$ cat src/rtl/gci_special_pkg.sv
// Shared constants and types for the GCI special-address scanner.
// Special address map, scanner state encoding and allocation-table entry layout.
package gci_special_pkg;

  localparam logic [7:0] ADDR_USEMEMSIZE = 8'h00;
  localparam logic [7:0] ADDR_PRIORITY   = 8'h01;
  localparam logic [7:0] ADDR_BASE       = 8'h02;

  typedef enum logic [2:0] {
    ST_IDLE    = 3'd0,
    ST_RD_SIZE = 3'd1,
    ST_RD_PRI  = 3'd2,
    ST_CALC    = 3'd3,
    ST_WR_BASE = 3'd4,
    ST_DONE    = 3'd5
  } state_e;

  typedef struct packed {
    logic        valid;
    logic [31:0] base;
    logic [31:0] size;
    logic [31:0] prio;
  } tbl_entry_t;

endpackage

$ cat src/rtl/gci_special_scanner_if.sv
// Host-to-device special-port bus: one-hot select, request, direction, address and data.
interface gci_special_scanner_if #(
  parameter int DEVICE_NUM = 4
);
  logic [DEVICE_NUM-1:0] oSPECIAL_SEL;
  logic                  oSPECIAL_REQ;
  logic                  oSPECIAL_RW;
  logic [7:0]            oSPECIAL_ADDR;
  logic [31:0]           oSPECIAL_DATA;
  logic [31:0]           iSPECIAL_DATA;

  modport master (
    output oSPECIAL_SEL, oSPECIAL_REQ, oSPECIAL_RW, oSPECIAL_ADDR, oSPECIAL_DATA,
    input  iSPECIAL_DATA
  );

  modport slave (
    input  oSPECIAL_SEL, oSPECIAL_REQ, oSPECIAL_RW, oSPECIAL_ADDR, oSPECIAL_DATA,
    output iSPECIAL_DATA
  );
endinterface

$ cat src/rtl/gci_special_alloc_table.sv
// Per-device allocation table: one write port, combinational read, synchronous clear.
// Out-of-range read indices return an all-zero entry.
module gci_special_alloc_table
  import gci_special_pkg::*;
#(
  parameter int DEVICE_NUM = 4
) (
  input  logic       iCLOCK,
  input  logic       inRESET,
  input  logic       clr_i,
  input  logic       we_i,
  input  logic [3:0] widx_i,
  input  tbl_entry_t wentry_i,
  input  logic [3:0] ridx_i,
  output tbl_entry_t rentry_o
);

  tbl_entry_t tbl_q [DEVICE_NUM];

  always_ff @(posedge iCLOCK or negedge inRESET) begin
    if (!inRESET) begin
      for (int i = 0; i < DEVICE_NUM; i++) tbl_q[i] <= '0;
    end else if (clr_i) begin
      for (int i = 0; i < DEVICE_NUM; i++) tbl_q[i] <= '0;
    end else if (we_i) begin
      for (int i = 0; i < DEVICE_NUM; i++) begin
        if (widx_i == 4'(i)) tbl_q[i] <= wentry_i;
      end
    end
  end

  always_comb begin
    rentry_o = '0;
    for (int i = 0; i < DEVICE_NUM; i++) begin
      if (ridx_i == 4'(i)) rentry_o = tbl_q[i];
    end
  end

endmodule

$ cat src/rtl/gci_special_scanner.sv
// Walks every device's special space: reads size and priority, allocates a window, writes the base back.
// Four cycles per device; all special-port outputs are registered from the next state.
module gci_special_scanner
  import gci_special_pkg::*;
#(
  parameter int          DEVICE_NUM  = 4,
  parameter logic [31:0] ALLOC_BASE  = 32'h0000_0000,
  parameter logic [31:0] ALLOC_LIMIT = 32'h0001_0000
) (
  input  logic                  iCLOCK,
  input  logic                  inRESET,
  input  logic                  iSTART,
  output logic                  oBUSY,
  output logic                  oDONE,
  output logic                  oERROR,
  gci_special_scanner_if.master sp,
  input  logic [3:0]            iTBL_ID,
  output logic                  oTBL_VALID,
  output logic [31:0]           oTBL_BASE,
  output logic [31:0]           oTBL_SIZE,
  output logic [31:0]           oTBL_PRIORITY
);

  localparam logic [3:0] LAST_IDX = 4'(DEVICE_NUM - 1);

  state_e                state_q, state_d;
  logic [3:0]            idx_q, idx_d;
  logic [31:0]           ptr_q, ptr_d;
  logic [31:0]           size_q, size_d;
  logic [31:0]           prio_q, prio_d;
  logic                  err_q, err_d;
  logic                  busy_q, busy_d;
  logic                  done_q, done_d;
  logic [DEVICE_NUM-1:0] sel_q, sel_d;
  logic                  req_q, req_d;
  logic                  rw_q, rw_d;
  logic [7:0]            addr_q, addr_d;
  logic [31:0]           data_q, data_d;

  logic [DEVICE_NUM-1:0] onehot_w;
  logic [32:0]           end_w;
  logic                  ovf_w;
  logic                  tbl_clr, tbl_we;
  tbl_entry_t            tbl_wentry, tbl_rentry;

  // 33-bit sum so a carry out of the pointer counts as overflow instead of wrapping.
  assign end_w = {1'b0, ptr_q} + {1'b0, size_q};
  assign ovf_w = err_q || (end_w > {1'b0, ALLOC_LIMIT});

  always_comb begin
    state_d    = state_q;
    idx_d      = idx_q;
    ptr_d      = ptr_q;
    size_d     = size_q;
    prio_d     = prio_q;
    err_d      = err_q;
    tbl_clr    = 1'b0;
    tbl_we     = 1'b0;
    tbl_wentry = '0;
    case (state_q)
      ST_IDLE: begin
        if (iSTART) begin
          tbl_clr = 1'b1;
          err_d   = 1'b0;
          idx_d   = '0;
          ptr_d   = ALLOC_BASE;
          state_d = ST_RD_SIZE;
        end
      end
      ST_RD_SIZE: begin
        size_d  = sp.iSPECIAL_DATA;
        state_d = ST_RD_PRI;
      end
      ST_RD_PRI: begin
        prio_d  = sp.iSPECIAL_DATA;
        state_d = ST_CALC;
      end
      ST_CALC: begin
        tbl_we          = 1'b1;
        tbl_wentry.size = size_q;
        tbl_wentry.prio = prio_q;
        if (size_q != '0) begin
          if (ovf_w) begin
            err_d = 1'b1;
          end else begin
            tbl_wentry.valid = 1'b1;
            tbl_wentry.base  = ptr_q;
            ptr_d            = end_w[31:0];
          end
        end
        state_d = ST_WR_BASE;
      end
      ST_WR_BASE: begin
        if (idx_q == LAST_IDX) begin
          state_d = ST_DONE;
        end else begin
          idx_d   = idx_q + 4'd1;
          state_d = ST_RD_SIZE;
        end
      end
      ST_DONE: state_d = ST_IDLE;
      default: state_d = ST_IDLE;
    endcase
  end

  always_comb begin
    onehot_w = '0;
    for (int i = 0; i < DEVICE_NUM; i++) onehot_w[i] = (idx_d == 4'(i));
  end

  // Port outputs are decoded from the next state so they are registered and stable across each access.
  always_comb begin
    busy_d = (state_d != ST_IDLE);
    done_d = (state_d == ST_DONE);
    sel_d  = '0;
    req_d  = 1'b0;
    rw_d   = 1'b0;
    addr_d = '0;
    data_d = '0;
    case (state_d)
      ST_RD_SIZE: begin
        req_d  = 1'b1;
        sel_d  = onehot_w;
        addr_d = ADDR_USEMEMSIZE;
      end
      ST_RD_PRI: begin
        req_d  = 1'b1;
        sel_d  = onehot_w;
        addr_d = ADDR_PRIORITY;
      end
      ST_WR_BASE: begin
        req_d  = 1'b1;
        rw_d   = 1'b1;
        sel_d  = onehot_w;
        addr_d = ADDR_BASE;
        data_d = tbl_wentry.base;
      end
      default: ;
    endcase
  end

  always_ff @(posedge iCLOCK or negedge inRESET) begin
    if (!inRESET) begin
      state_q <= ST_IDLE;
      idx_q   <= '0;
      ptr_q   <= '0;
      size_q  <= '0;
      prio_q  <= '0;
      err_q   <= 1'b0;
      busy_q  <= 1'b0;
      done_q  <= 1'b0;
      sel_q   <= '0;
      req_q   <= 1'b0;
      rw_q    <= 1'b0;
      addr_q  <= '0;
      data_q  <= '0;
    end else begin
      state_q <= state_d;
      idx_q   <= idx_d;
      ptr_q   <= ptr_d;
      size_q  <= size_d;
      prio_q  <= prio_d;
      err_q   <= err_d;
      busy_q  <= busy_d;
      done_q  <= done_d;
      sel_q   <= sel_d;
      req_q   <= req_d;
      rw_q    <= rw_d;
      addr_q  <= addr_d;
      data_q  <= data_d;
    end
  end

  gci_special_alloc_table #(.DEVICE_NUM(DEVICE_NUM)) u_table (
    .iCLOCK   (iCLOCK),
    .inRESET  (inRESET),
    .clr_i    (tbl_clr),
    .we_i     (tbl_we),
    .widx_i   (idx_q),
    .wentry_i (tbl_wentry),
    .ridx_i   (iTBL_ID),
    .rentry_o (tbl_rentry)
  );

  assign oBUSY            = busy_q;
  assign oDONE            = done_q;
  assign oERROR           = err_q;
  assign sp.oSPECIAL_SEL  = sel_q;
  assign sp.oSPECIAL_REQ  = req_q;
  assign sp.oSPECIAL_RW   = rw_q;
  assign sp.oSPECIAL_ADDR = addr_q;
  assign sp.oSPECIAL_DATA = data_q;
  assign oTBL_VALID       = tbl_rentry.valid;
  assign oTBL_BASE        = tbl_rentry.base;
  assign oTBL_SIZE        = tbl_rentry.size;
  assign oTBL_PRIORITY    = tbl_rentry.prio;

endmodule

$ cat src/flat_wrapper.sv
// flat-port wrapper written by rule: the top's interface ports become plain ports
module gci_special_scanner_flat import gci_special_pkg::*;
#(
  parameter int          DEVICE_NUM  = 4,
  parameter logic [31:0] ALLOC_BASE  = 32'h0000_0000,
  parameter logic [31:0] ALLOC_LIMIT = 32'h0001_0000
)
  (iCLOCK, inRESET, iSTART, oBUSY, oDONE, oERROR, iTBL_ID, oTBL_VALID, oTBL_BASE, oTBL_SIZE, oTBL_PRIORITY, sp_oSPECIAL_SEL, sp_oSPECIAL_REQ, sp_oSPECIAL_RW, sp_oSPECIAL_ADDR, sp_oSPECIAL_DATA, sp_iSPECIAL_DATA);
  gci_special_scanner_if #(.DEVICE_NUM(DEVICE_NUM)) sp_i ();
  input  logic iCLOCK;
  input  logic inRESET;
  input  logic iSTART;
  output logic oBUSY;
  output logic oDONE;
  output logic oERROR;
  input  logic [3:0] iTBL_ID;
  output logic oTBL_VALID;
  output logic [31:0] oTBL_BASE;
  output logic [31:0] oTBL_SIZE;
  output logic [31:0] oTBL_PRIORITY;
  output wire logic [$bits(sp_i.oSPECIAL_SEL)-1:0] sp_oSPECIAL_SEL;
  output wire logic [$bits(sp_i.oSPECIAL_REQ)-1:0] sp_oSPECIAL_REQ;
  output wire logic [$bits(sp_i.oSPECIAL_RW)-1:0] sp_oSPECIAL_RW;
  output wire logic [$bits(sp_i.oSPECIAL_ADDR)-1:0] sp_oSPECIAL_ADDR;
  output wire logic [$bits(sp_i.oSPECIAL_DATA)-1:0] sp_oSPECIAL_DATA;
  input wire logic [$bits(sp_i.iSPECIAL_DATA)-1:0] sp_iSPECIAL_DATA;
  assign sp_oSPECIAL_SEL = sp_i.oSPECIAL_SEL;
  assign sp_oSPECIAL_REQ = sp_i.oSPECIAL_REQ;
  assign sp_oSPECIAL_RW = sp_i.oSPECIAL_RW;
  assign sp_oSPECIAL_ADDR = sp_i.oSPECIAL_ADDR;
  assign sp_oSPECIAL_DATA = sp_i.oSPECIAL_DATA;
  assign sp_i.iSPECIAL_DATA = sp_iSPECIAL_DATA;
  gci_special_scanner #(.DEVICE_NUM(DEVICE_NUM), .ALLOC_BASE(ALLOC_BASE), .ALLOC_LIMIT(ALLOC_LIMIT)) u_core (.iCLOCK(iCLOCK), .inRESET(inRESET), .iSTART(iSTART), .oBUSY(oBUSY), .oDONE(oDONE), .oERROR(oERROR), .sp(sp_i), .iTBL_ID(iTBL_ID), .oTBL_VALID(oTBL_VALID), .oTBL_BASE(oTBL_BASE), .oTBL_SIZE(oTBL_SIZE), .oTBL_PRIORITY(oTBL_PRIORITY));
endmodule
$ cat config.mk
export PLATFORM = ihp-sg13g2
export DESIGN_NAME = gci_special_scanner_flat
export DESIGN_NICKNAME = d
export VERILOG_FILES = /design/src/rtl/gci_special_pkg.sv /design/src/rtl/gci_special_scanner_if.sv /design/src/rtl/gci_special_alloc_table.sv /design/src/rtl/gci_special_scanner.sv /design/src/flat_wrapper.sv
export SDC_FILE = /design/constraint.sdc
export NUM_CORES = 1
export LEC_CHECK = 0
export ABC_AREA = 1
export BUFFER_PORTS_ARGS = -buffer_cell sg13g2_buf_1
export CAP_MARGIN = 20
export CORE_MARGIN = 35
export CORE_UTILIZATION = 45
export CTS_CLUSTER_SIZE = 7
export DETAILED_ROUTE_END_ITERATION = 6
export GPL_ROUTABILITY_DRIVEN = 0
export HOLD_SLACK_MARGIN = 0.08
export SYNTH_ARGS = -nofsm -noshare
export SYNTH_HDL_FRONTEND = slang
export SYNTH_HIERARCHICAL = 1
export SYNTH_SLANG_ARGS = --single-unit
$ cat constraint.sdc
create_clock -name iCLOCK -period 3.5 [get_ports iCLOCK]
set_input_delay 0.875 -clock iCLOCK [delete_from_list [all_inputs] [get_ports iCLOCK]]
set_output_delay 0.875 -clock iCLOCK [all_outputs]
set_load 0.01 [all_outputs]
[Word-level counts from Yosys, hierarchy flattened]
Index checks and enable logic that the tools add are counted.
Operators by class
  $add $sub $neg: 2
  magnitude comparators: 1
  equality and inequality tests: 21
  muxes and demuxes: 35
  reduce and logical (&&, ||, !) cells: 20
Operator list (count)
  97-bit two-way mux: 9
  388-bit two-way mux: 2
  32-bit two-way mux: 4
  33-bit two-way mux: 2
  32-bit case mux with 2 select lines: 1
  32-bit by 32-bit adder with 33-bit output: 1
  33-bit by 17-bit greater-than comparator with 1-bit output, second input constant: 1
  32-bit nonzero test: 1
  4-bit by 2-bit equality test with 1-bit output, second input constant: 6
  3-bit case mux with 5 select lines: 1
  4-bit by 1-bit equality test with 1-bit output, second input constant: 3
  4-bit zero test: 3
  4-bit two-way mux: 3
  2-bit nonzero test: 6
  3-bit by 2-bit equality test with 1-bit output, second input constant: 3
  3-bit equality test, second input constant: 3
  1-bit two-way mux: 8
  4-bit case mux with 2 select lines: 1
  2-bit AND reduction: 4
  4-bit AND reduction: 2
  3-bit by 1-bit equality test with 1-bit output, second input constant: 2
  3-bit two-way mux: 2
  4-bit by 1-bit adder with 4-bit output, second input constant: 1
  2-bit by 1-bit != test with 1-bit output, second input constant: 2
  other kinds (7): 8
Word-level totals
  flip-flop bits (word level): 534
  output and inout bits: 146

[Longest topological paths before layout]
Gate-level depths: netlist of the first run.
  depth after elaboration: 9
  mapped depth: 35
  depth with buffers taken out: 33

[Hierarchy]
The synthesis of the first run kept the hierarchy.
Modules (own cells, without submodules)
  gci_special_alloc_table: instances 1, cells each 2532, area an instance 39352.5 µm², seq. area each 19007.7 µm²
  gci_special_scanner: instances 1, cells each 868, area an instance 12737.1 µm², seq. area each 6319.6 µm²

[Worst setup path before layout of the first run]
OpenSTA, ideal clock, no wires.
  path kind: reg2reg
  start point: reg u_core.ptr_q[0]
  end point: reg u_core/u_table/tbl_q[173] (netlist name)
  library setup time: 0.117 ns
  data arrival time: 2.433 ns
  path slack: 0.950 ns
  stages on the path, launching flop included: 31
  period minus slack after synthesis: 2.550 ns
  cell sequence: dfrbpq_1 -> nand2_2 -> o21ai_1 -> nand2_2 -> nand2_2 -> nand3_1 -> nand2_2 -> nand3_1 -> nand2_2 -> nand3_1 -> nor2b_1 -> nor3_1 -> nand3b_1 -> nor2_1 -> nand2_1 -> nor2_1 -> nand3_1 -> nand2_1 -> nand2_1 -> nor3_2 -> nand2_1 -> nor2_1 -> nand2_1 -> nor2_2 -> nand3_1 -> buf_8 -> buf_4 -> nor2b_1 -> nor2b_1 -> nand2_1 -> nand2_1
Between the ends
  word-level cells in the longest chain between the ends: 9
Ends and longest elaborated chain
  start: declaration: line gci_special_scanner.sv:28  | logic [31:0] ptr_q, ptr_d;
  start signal: assignment: line gci_special_scanner.sv:160  | ptr_q <= ptr_d;
  32-bit by 32-bit adder with 33-bit output: line gci_special_scanner.sv:47  | assign end_w = {1'b0, ptr_q} + {1'b0, size_q};
  33-bit by 17-bit greater-than comparator with 1-bit output: line gci_special_scanner.sv:48  | assign ovf_w = err_q || (end_w > {1'b0, ALLOC_LIMIT});
  1-bit logical OR: line gci_special_scanner.sv:48
  33-bit two-way mux: line gci_special_scanner.sv:83  | if (ovf_w) begin
  33-bit two-way mux: line gci_special_scanner.sv:82  | if (size_q != '0) begin
  97-bit two-way mux: line gci_special_scanner.sv:60  | case (state_q)
  97-bit two-way mux: line gci_special_alloc_table.sv:27  | if (widx_i == 4'(i)) tbl_q[i] <= wentry_i;
  388-bit two-way mux: line gci_special_alloc_table.sv:25  | end else if (we_i) begin
  388-bit two-way mux: line gci_special_alloc_table.sv:23  | end else if (clr_i) begin
  end signal: indexed assignment: line gci_special_alloc_table.sv:27
  end: declaration: line gci_special_alloc_table.sv:18  | tbl_entry_t tbl_q [DEVICE_NUM];
Every way passes these cells. The select of a mux whose other input is x is not followed.
A chain may end at the register's enable or synchronous reset.

[Worst setup path in the final report of the first run]
  start point: in iTBL_ID[2]
  end point: out oTBL_PRIORITY[16]
Between the ends
  word-level cells in the longest chain between the ends: 5
  elaborated cells on any way between the ends: 8
Ends and longest elaborated chain
  start: declaration: line flat_wrapper.sv:16  | input logic [3:0] iTBL_ID;
  4-bit zero test: line gci_special_alloc_table.sv:35  | if (ridx_i == 4'(i)) rentry_o = tbl_q[i];
  97-bit two-way mux (3 in a row): line gci_special_alloc_table.sv:35
  97-bit two-way mux *: line gci_special_alloc_table.sv:35
  end: declaration: line flat_wrapper.sv:20  | output logic [31:0] oTBL_PRIORITY;
Mark *: on every way between the ends. The rest lies on a longest branch, timed or not.

==> results of run 1 <==
==> layout by cell type, fill, tap and decap left out, drive strengths merged <==
| cell | count |
|---|---|
| nand2 | 1062 |
| buf | 677 |
| nor2b | 550 |
| dfrbpq | 517 |
| nand3 | 438 |
| nor2 | 308 |
| inv | 110 |
| o21ai | 48 |
| tielo | 38 |
| mux2 | 32 |
| a21oi | 30 |
| xnor2 | 16 |
| nand2b | 11 |
| xor2 | 10 |
| and2 | 9 |
| nor3 | 9 |
| nand4 | 8 |
| nor4 | 3 |
| a21o | 2 |
| and3 | 2 |
| or2 | 1 |
| a221oi | 1 |
| or3 | 1 |
| nand3b | 1 |
==> final timing paths <==
check	end	slack (ns)	cells after the start
max in group asynchronous	u_core/u_table/tbl_q[218]$_DFFE_PN0P_	1.68	5
hold / removal	u_core/u_table/tbl_q[311]$_DFFE_PN0P_	0.28	2
setup reg to reg	u_core/u_table/tbl_q[369]$_DFFE_PN0P_	0.37	33
hold reg to reg	u_core/u_table/tbl_q[311]$_DFFE_PN0P_	0.28	2
min in group asynchronous	u_core/u_table/tbl_q[364]$_DFFE_PN0P_	1.12	2
setup / recovery	oTBL_PRIORITY[16]	0.35	9
==> metal layers <==
layer	vias up	part of all wire	GRT usage
Metal2	10800	0.51	0.215
Metal1	12000	-	-
Metal4	3	0.027	0.000920
Metal3	429	0.46	0.153
Metal5	-	0.00019	0
==> state kept, by name, summed over array words and instances (netlist names), 2 cells and up <==
| name | count |
|---|---|
| u_core/u_table/tbl_q | 388 |
| u_core/prio_q | 32 |
| u_core/ptr_q | 32 |
| u_core/size_q | 32 |
| u_core/sp.oSPECIAL_DATA | 16 |
| u_core/idx_q | 4 |
| u_core/sp.oSPECIAL_SEL | 4 |
| u_core/state_q | 3 |
| u_core/sp.oSPECIAL_ADDR | 2 |
==> kinds of logic after synthesis <==
kind of cell / after synthesis / synth area share
DFF: 517 / 0.486
xor gates and xnor gates: 26 / 0.00725
AOI/OAI and AO/OA: 81 / 0.0144
other: 1 / 0.000139
and+or+nand+nor: 2403 / 0.388
muxes: 32 / 0.0111
buffers and inverters: 340 / 0.0933
==> worst max-delay path, stage by stage <==
cell and delay [ns]:
buf_1 0.06, nor2_2 0.09, nand3_1 0.55, buf_8 0.24
buf_2 0.12, nor2b_1 0.08, nor2_1 0.05, nand2_1 0.08
buf_1 0.12
==> cells in the mapped netlist (9+ instances only) <==
master / instances / area, sq um
xnor2_1: 16 / 232
nor2b_1: 420 / 3810
nor2_2: 37 / 403
nor2_1: 271 / 1970
nand2b_1: 11 / 99.8
buf_8: 67 / 1580
o21ai_1: 48 / 435
nor2b_2: 130 / 1650
dfrbpq_1: 517 / 25300
buf_2: 31 / 281
xor2_1: 10 / 145
mux2_1: 32 / 581
buf_1: 42 / 305
nand3_1: 438 / 3970
nand2_1: 1003 / 7280
and2_1: 9 / 81.6
buf_16: 23 / 1040
nand2_2: 59 / 642
inv_1: 101 / 550
buf_4: 68 / 987
a21oi_1: 30 / 272
==> through the flow <==
step                hold slack, ns  utilization
global placement             0.276        0.461
CTS                          0.288        0.499
detailed placement           0.281        0.461
finish                       0.285        0.499
floorplan                    0.267            -
global route                 0.294        0.499
==> area by class of cell <==
type / instances / area share
repair buffers: 580 / 0.0792
tie cells: 38 / 0.00483
inverters: 109 / 0.0116
flip-flops and latches: 517 / 0.444
multi-input cells: 2542 / 0.384
clock buffers: 97 / 0.0771
clock inverters: 1 / 0.0000953
==> power by group <==
| group | switching (mW) | total [mW] | internal (mW) |
|---|---|---|---|
| Clock | 1.92 | 5.94 | 4.02 |
| Sequential | 0.0589 | 8.07 | 8.01 |
| Combinational | 0.300 | 0.519 | 0.219 |
==> flow_summary.ini, run 1 <==
[run_status]
status = finished with violations
violations = max-fanout violations

[route]
drt_wl_total_mm = 118
antenna_left = 0
drcViolationCount = 0
dr.pass1.iters = 5
via_per_inst = 5.97
drt_iter0_markers = 1130
wl_metal3_mm = 54.9
drt-metal2-wl_mm = 60.3
wl_per_cell_um = 30.5
metal4_length_mm = 3.24
num_vias = 23200

[yosys]
ys.flop_type = dfrbpq_1
synth.ff_latch_count = 517
syn_area_per_cell_sq_um = 15.3
yosysWarnings = 5
ys_seq_area_frac = 0.486
syn_inst = 3400
ys_types = 34
syn-cell-area_sq_mm = 0.0521

[timing]
hold_viol = 0
worstMarginPinSlew_ns = 0.828
tns_ns = 0
slew_headroom = 0.670
post-route-period-util = 0.901
drv_fanout = 1
rsz0062_at_grt = no
max_freq_ghz = 0.317
setup_violations = 0
clock_skew_ns = 0.0140
post-route-min-period_ns = 3.15
drv_slew = 0
setup_ws_ns = 0.348

[critical_path]
timing.rr.start = u_core/ptr_q[0]$_DFFE_PN0P_
crit_fanout = 8
crit_path_start_kind = input pin
cp_data_arrival_time_ns = 2.28
worst-endpoint-required_ns = 2.62
crit_type = input pin to primary output
critPathLaunch = iTBL_ID[2]
endpoint_kind = primary output

[clock_network]
clock_latency_ns = 0.34
htreeDepth = 4
clockRootBuffer = buf_16
ctsLongestPathBuffers = 3
cts_setup_buffers = 0
cts.clk_slew.worst_paths_ns = 0.02
cts_made_buffers = 91
cts_tree = built
ctsResizeCount = 0
clock-sinks = 517
postCtsHoldBufs = 0

[floorplan]
initial_utilization = 0.456
coreArea_sq_mm = 0.114
tap_cells = 0
chipHeight_um = 410
die_area_sq_mm = 0.168
die_w_um = 410
row_count = 89
io_pins = 185

[place]
dp_hpwl_mm = 92.6
pre_cts_slack_ns = 0.318
portBuffers = 162
dpl_cell_area_sq_mm = 0.0527
dp_cells = 3786

[power]
power_mw = 14.5
ir_worst_vdd_uv = 15200
leakage_nw = 3900
power_density_mw_per_mm2 = 255

[final_layout]
regArea_sq_mm = 0.0253
multiInputGateArea_sq_mm = 0.0219
final_cell_count_no_fill = 3884
layout-drive-gt1-share = 0.0991
insertedDiodeCount = 0
areaGrowthSynthToFinish_pct = 9.60
nets = 3918
fin_area_sq_mm = 0.0571
fillers = 6711

[global_route]
grt_pass1_wl_mm = 176
grtUsageTotal = 0.0909
grt_pass1_vias = 23600
grt_overflow_total = 0
grt_max_degree = 17
antenna_found_initial = 0

[min_path]
hold_path.class = register to register
worstHoldStart = u_core/u_table/tbl_q[311]$_DFFE_PN0P_

[flow_run]
cap_violations = 0
No activity file was read; power rests on OpenSTA's default activity.
==> run 2: changes to the inputs <==
- CORE_UTILIZATION: 45 -> 40
==> run 2 against run 1 <==
  * The run still ends with max-fanout violations unresolved
  * Worst hold slack improved by 0.00070 ns
  * Global-route usage decreased by 0.75 points
  * Clock skew decreased by 0.0049 ns
  * First-iteration DRC count increased by 11%
  * Sequential share of layout area increased by 0.15 points
  * Maximum frequency increased by 1.5%
  * Core utilization decreased by 5.5 points
  * Power about the same
  * Critical endpoint is now u_core/u_table/tbl_q[172]$_DFFE_PN0P_
  * Largest power group unchanged
  * Highest routed layer unchanged
==> flow_summary.ini, run 2 (synthesis results as in run 1) <==
[final_layout]
max_flop_register = u_core/u_table/tbl_q
fin_area_sq_mm = 0.0569
final_cell_count_no_fill = 3880
areaGrowthSynthToFinish_pct = 9.23
fillers = 7782
nets = 3914
mostFrequentLayoutCell = nand2_1
layout-drive-gt1-share = 0.0943
insertedDiodeCount = 0
utilization = 0.444
mostFrequentLayoutCells = nand2_1, buf_1, dfrbpq_1
largest_reg_flops = 388

[run_status]
violations = max-fanout violations
status = finished with violations

[clock_network]
htreeDepth = 4
cts_tree = built
cts_made_buffers = 91
cts.clk_slew.worst_paths_ns = 0.02
clock_latency_ns = 0.34
ctsLongestPathBuffers = 3
clockRootBuffer = buf_16
clock-sinks = 517

[timing]
drv_fanout = 1
post-route-min-period_ns = 3.11
tns_ns = 0
post-route-period-util = 0.888
slew_headroom = 0.729
rsz0062_at_grt = no
max_freq_ghz = 0.322
hold_viol = 0
worstMarginPinSlew_ns = 0.681
drv_slew = 0
setup_violations = 0
clock_skew_ns = 0.00918

[critical_path]
worst-endpoint-required_ns = 3.71
crit_end = u_core/u_table/tbl_q[172]$_DFFE_PN0P_
critPathLaunch = u_core/ptr_q[0]$_DFFE_PN0P_
slowest_delay_ns = 0.22
endpoint_kind = register
path_common_cell = nand2_1
worst_path_max_delay_cell = dfrbpq_1
r2r_end = u_core/u_table/tbl_q[172]$_DFFE_PN0P_
crit_path_start_kind = register
ff2ff_path_depth = 30
timing.rr.start = u_core/ptr_q[0]$_DFFE_PN0P_
r2r_setup_slack_ns = 0.39
crit_fanout = 8
crit_type = register to register
cp_data_arrival_time_ns = 3.32

[global_route]
antenna_found_initial = 0
grtUsageTotal = 0.0834
grt_overflow_total = 0
grt_max_degree = 17
grt_pass1_vias = 23500
grt_pass1_wl_mm = 178

[floorplan]
die_area_sq_mm = 0.186
die_w_um = 431
tap_cells = 0
row_count = 94
coreArea_sq_mm = 0.128
chipHeight_um = 431
initial_utilization = 0.407
io_pins = 185

[power]
ir_worst_vdd_uv = 9370
power_density_mw_per_mm2 = 255
leakage_nw = 4770

[place]
dpl_cell_area_sq_mm = 0.0525
dp_cells = 3782
portBuffers = 162
dp_hpwl_mm = 93.5

[min_path]
hold_path.class = register to register
holdPathStages = 2

[route]
dr.pass1.iters = 6
via_per_inst = 6.02
wl_per_cell_um = 31.0
antenna_left = 0
drt_iter0_markers = 1253
drcViolationCount = 0
drt_wl_total_mm = 120
num_vias = 23300

[flow_run]
cap_violations = 0
run 2: per-layer routing:
metal,vias to the layer above,wire [um],GRT usage
Metal5,-,21,0
Metal4,2,3530,0.00173
Metal3,460,54400,0.138
Metal2,10900,62200,0.200
Metal1,12000,-,-
run 2: cell type report:
cell class | count | area [sq um] | share of cell area
Inverter | 109 | 662 | 0.0116
Clock inverter | 1 | 5.44 | 0.0000957
Sequential cell | 517 | 25300 | 0.445
Tie cell | 38 | 276 | 0.00485
Timing Repair Buffer | 576 | 4330 | 0.0761
Multi-Input combinational cell | 2542 | 21900 | 0.385
Clock buffer | 97 | 4400 | 0.0773
run 2: metrics by stage:
| step | setup WS, ns | power [mW] | hold WS, ns |
|---|---|---|---|
| floorplan | 0.950 | 8.43 | 0.267 |
| global placement | 0.410 | 8.63 | 0.277 |
| detailed placement | 0.389 | 8.64 | 0.280 |
| CTS | 0.372 | 14.5 | 0.287 |
| global route | 0.0651 | 14.8 | 0.295 |
| finish | 0.394 | 14.5 | 0.286 |
run 2: worst min path at each step:
stage          slack (ns)                                     to                                  start
2_1_floorplan        0.27  u_core/u_table/tbl_q[162]$_DFFE_PN0P_  u_core/u_table/tbl_q[162]$_DFFE_PN0P_
3_3_place_gp         0.28           u_core/ptr_q[17]$_DFFE_PN0P_           u_core/ptr_q[17]$_DFFE_PN0P_
3_5_place_dp         0.28  u_core/u_table/tbl_q[117]$_DFFE_PN0P_  u_core/u_table/tbl_q[117]$_DFFE_PN0P_
4_1_cts              0.29           u_core/ptr_q[17]$_DFFE_PN0P_           u_core/ptr_q[17]$_DFFE_PN0P_
5_1_grt              0.30  u_core/u_table/tbl_q[333]$_DFFE_PN0P_  u_core/u_table/tbl_q[333]$_DFFE_PN0P_
6_report             0.29  u_core/u_table/tbl_q[311]$_DFFE_PN0P_  u_core/u_table/tbl_q[311]$_DFFE_PN0P_
run 2: where the power goes:
part           switching [mW]  total, mW  internal, mW
registers              0.0584       8.07          8.01
clock network            1.91       5.94          4.02
logic                   0.296      0.507         0.211
run 2: critical path: cells and delay by family, from the launching register on:
kind                   cells  cell delay, ns
and+or+nand+nor           27            2.27
buffers and inverters      2            0.32
AOI/OAI and AO/OA          1            0.17
DFF                        1            0.22
run 2: repair_timing:
item                       in CTS  in global routing
hold buffers                    0                  0
hold endpoints to repair        0                  0
gates resized for setup         0                  1
setup buffers                   0                  0
setup endpoints to repair       0                  1
==> run 3: changes to the inputs <==
- BUFFER_PORTS_ARGS: -buffer_cell sg13g2_buf_1 -> default
- CTS_CLUSTER_SIZE: 7 -> 4
- DONT_BUFFER_PORTS: default -> 1
==> run 3 against run 2 <==
  * The run still ends with max-fanout violations unresolved
  * Critical path depth increased by 4
  * Clock skew increased by 0.011 ns
  * Flip-flop and latch count unchanged
  * Non-clock buffer count decreased by 160
  * Combinational power decreased by 5.7%
  * Die area unchanged
  * Clock power increased by 70%
  * Sequential power about the same
  * Maximum frequency decreased by 0.39%
  * Final area increased by 4.7%
  * Core utilization increased by 2.1 points
  * Critical path type unchanged
  * Largest cell class unchanged
  * Largest power group is now clock
==> flow_summary.ini, run 3 (synthesis results as in run 1) <==
[final_layout]
areaGrowthSynthToFinish_pct = 14.4
layout-drive-gt1-share = 0.119
max_flop_register = u_core/u_table/tbl_q
mostFrequentLayoutCell = nand2_1
mostFrequentLayoutCells = nand2_1, dfrbpq_1, nand3_1
nets = 3842
largest_reg_flops = 388
insertedDiodeCount = 0
fin_area_sq_mm = 0.0596

[place]
dpl_cell_area_sq_mm = 0.0514
dp_hpwl_mm = 93.1
portBuffers = 0

[timing]
post-route-min-period_ns = 3.12
worstMarginPinSlew_ns = 0.547
setup_violations = 0
tns_ns = 0
max_freq_ghz = 0.321
post-route-period-util = 0.891
slew_headroom = 0.782
clock_skew_ns = 0.0198
drv_fanout = 1
rsz0062_at_grt = no
hold_viol = 0
drv_slew = 0

[min_path]
hold_path.class = register to register
holdPathStages = 2
worstHoldStart = u_core/u_table/tbl_q[295]$_DFFE_PN0P_
hold_path_end = u_core/u_table/tbl_q[295]$_DFFE_PN0P_

[critical_path]
cp_top_family = simple AND/OR/NAND/NOR gates
ff2ff_path_depth = 34
worst_path_max_delay_cell = dfrbpq_1
slowest_delay_ns = 0.22
r2r_end = u_core/u_table/tbl_q[366]$_DFFE_PN0P_
crit_path_start_kind = register
crit_fanout = 8
crit_type = register to register
path_buf_inv = 3
timing.rr.start = u_core/ptr_q[0]$_DFFE_PN0P_
path_common_cell = nand2_2
endpoint_kind = register
r2r_setup_slack_ns = 0.38
worst-endpoint-required_ns = 3.77
cp_data_arrival_time_ns = 3.39

[global_route]
grt_max_degree = 17
grtUsageTotal = 0.0847
grt_pass1_vias = 23400
grt_pass1_wl_mm = 180
antenna_found_initial = 1
grt_overflow_total = 0

[route]
wl_per_cell_um = 32.0
drt_iter0_markers = 1386
antenna_left = 0
drt_wl_total_mm = 122
dr.pass1.iters = 5
drcViolationCount = 0
num_vias = 23300
via_per_inst = 6.11

[floorplan]
die_w_um = 431
row_count = 94
tap_cells = 0
io_pins = 185
die_area_sq_mm = 0.186
coreArea_sq_mm = 0.128
chipHeight_um = 431
initial_utilization = 0.407

[clock_network]
postCtsHoldBufs = 0
htreeDepth = 5
ctsLongestPathBuffers = 4
cts_tree = built
cts_made_buffers = 179
clock_latency_ns = 0.40
clockRootBuffer = buf_16
clock-sinks = 517
cts.clk_slew.worst_paths_ns = 0.02

[power]
power_density_mw_per_mm2 = 313
ir_worst_vdd_uv = 12900
leakage_nw = 4710

[run_status]
violations = max-fanout violations
status = finished with violations

[flow_run]
cap_violations = 0
run 3: cell count changes in the layout (fill, tap and decap cells not counted):
cell / delta
buf_1: -160
buf_4: +3
buf_8: -1
buf_2: -3
buf_16: +85
inv_2: +1
run 3: per-layer routing:
metal | vias up | track usage | wire [um]
Metal4 | 5 | 0.00159 | 4030
Metal3 | 521 | 0.139 | 54600
Metal2 | 10800 | 0.205 | 63000
Metal5 | - | 0 | 78
Metal1 | 11900 | - | -
run 3: worst reg2reg max path, delay by kind of cell (launching register included):
kind | cells | stage delay (ns)
buffers and inverters | 3 | 0.35
DFF | 1 | 0.22
AOI/OAI and AO/OA | 1 | 0.17
and+or+nand+nor | 30 | 2.25
run 3: stage by stage:
step	utilization	power, mW	hold slack (ns)	worst slack (ns)	std cells
6_report	0.465	18.7	0.284	0.381	3805
5_1_grt	0.465	19.0	0.294	0.0567	3805
4_1_cts	0.465	18.7	0.287	0.330	3804
3_5_place_dp	0.401	8.60	0.280	0.310	3621
3_3_place_gp	0.401	8.59	0.277	0.395	3621
2_1_floorplan	-	8.43	0.267	0.950	3437
run 3: worst max-delay path by stage:
stage	startpoint	end	slack (ns)	cells past startpoint
floorplan	u_core/ptr_q[0]$_DFFE_PN0P_	u_core/u_table/tbl_q[173]$_DFFE_PN0P_	0.95	30
global route	u_core/ptr_q[0]$_DFFE_PN0P_	u_core/u_table/tbl_q[273]$_DFFE_PN0P_	0.06	34
finish	u_core/ptr_q[0]$_DFFE_PN0P_	u_core/u_table/tbl_q[366]$_DFFE_PN0P_	0.38	34
detailed placement	u_core/ptr_q[0]$_DFFE_PN0P_	u_core/u_table/tbl_q[366]$_DFFE_PN0P_	0.31	32
global placement	u_core/ptr_q[0]$_DFFE_PN0P_	u_core/u_table/tbl_q[76]$_DFFE_PN0P_	0.40	30
CTS	u_core/ptr_q[0]$_DFFE_PN0P_	u_core/u_table/tbl_q[366]$_DFFE_PN0P_	0.33	32
run 3: cell type report:
class / instances / area (sq um)
timing repair buffer: 416 / 3210
multi-input combinational: 2542 / 21900
clock buffer: 181 / 8210
clock inverter: 2 / 12.7
inverter: 109 / 662
tie: 38 / 276
fill: 7511 / 68500
sequential: 517 / 25300
run 3: timing repair:
action	in CTS	in global routing
hold endpoints to repair	0	0
setup endpoints to repair	0	20
setup buffers	0	1
gates resized for setup	0	1
run 3: where the power goes:
group          switching, mW  internal (mW)  total [mW]
logic                  0.282          0.195       0.478
clock network           2.61           7.50        10.1
registers             0.0577           8.02        8.08
total                   2.95           15.7        18.7
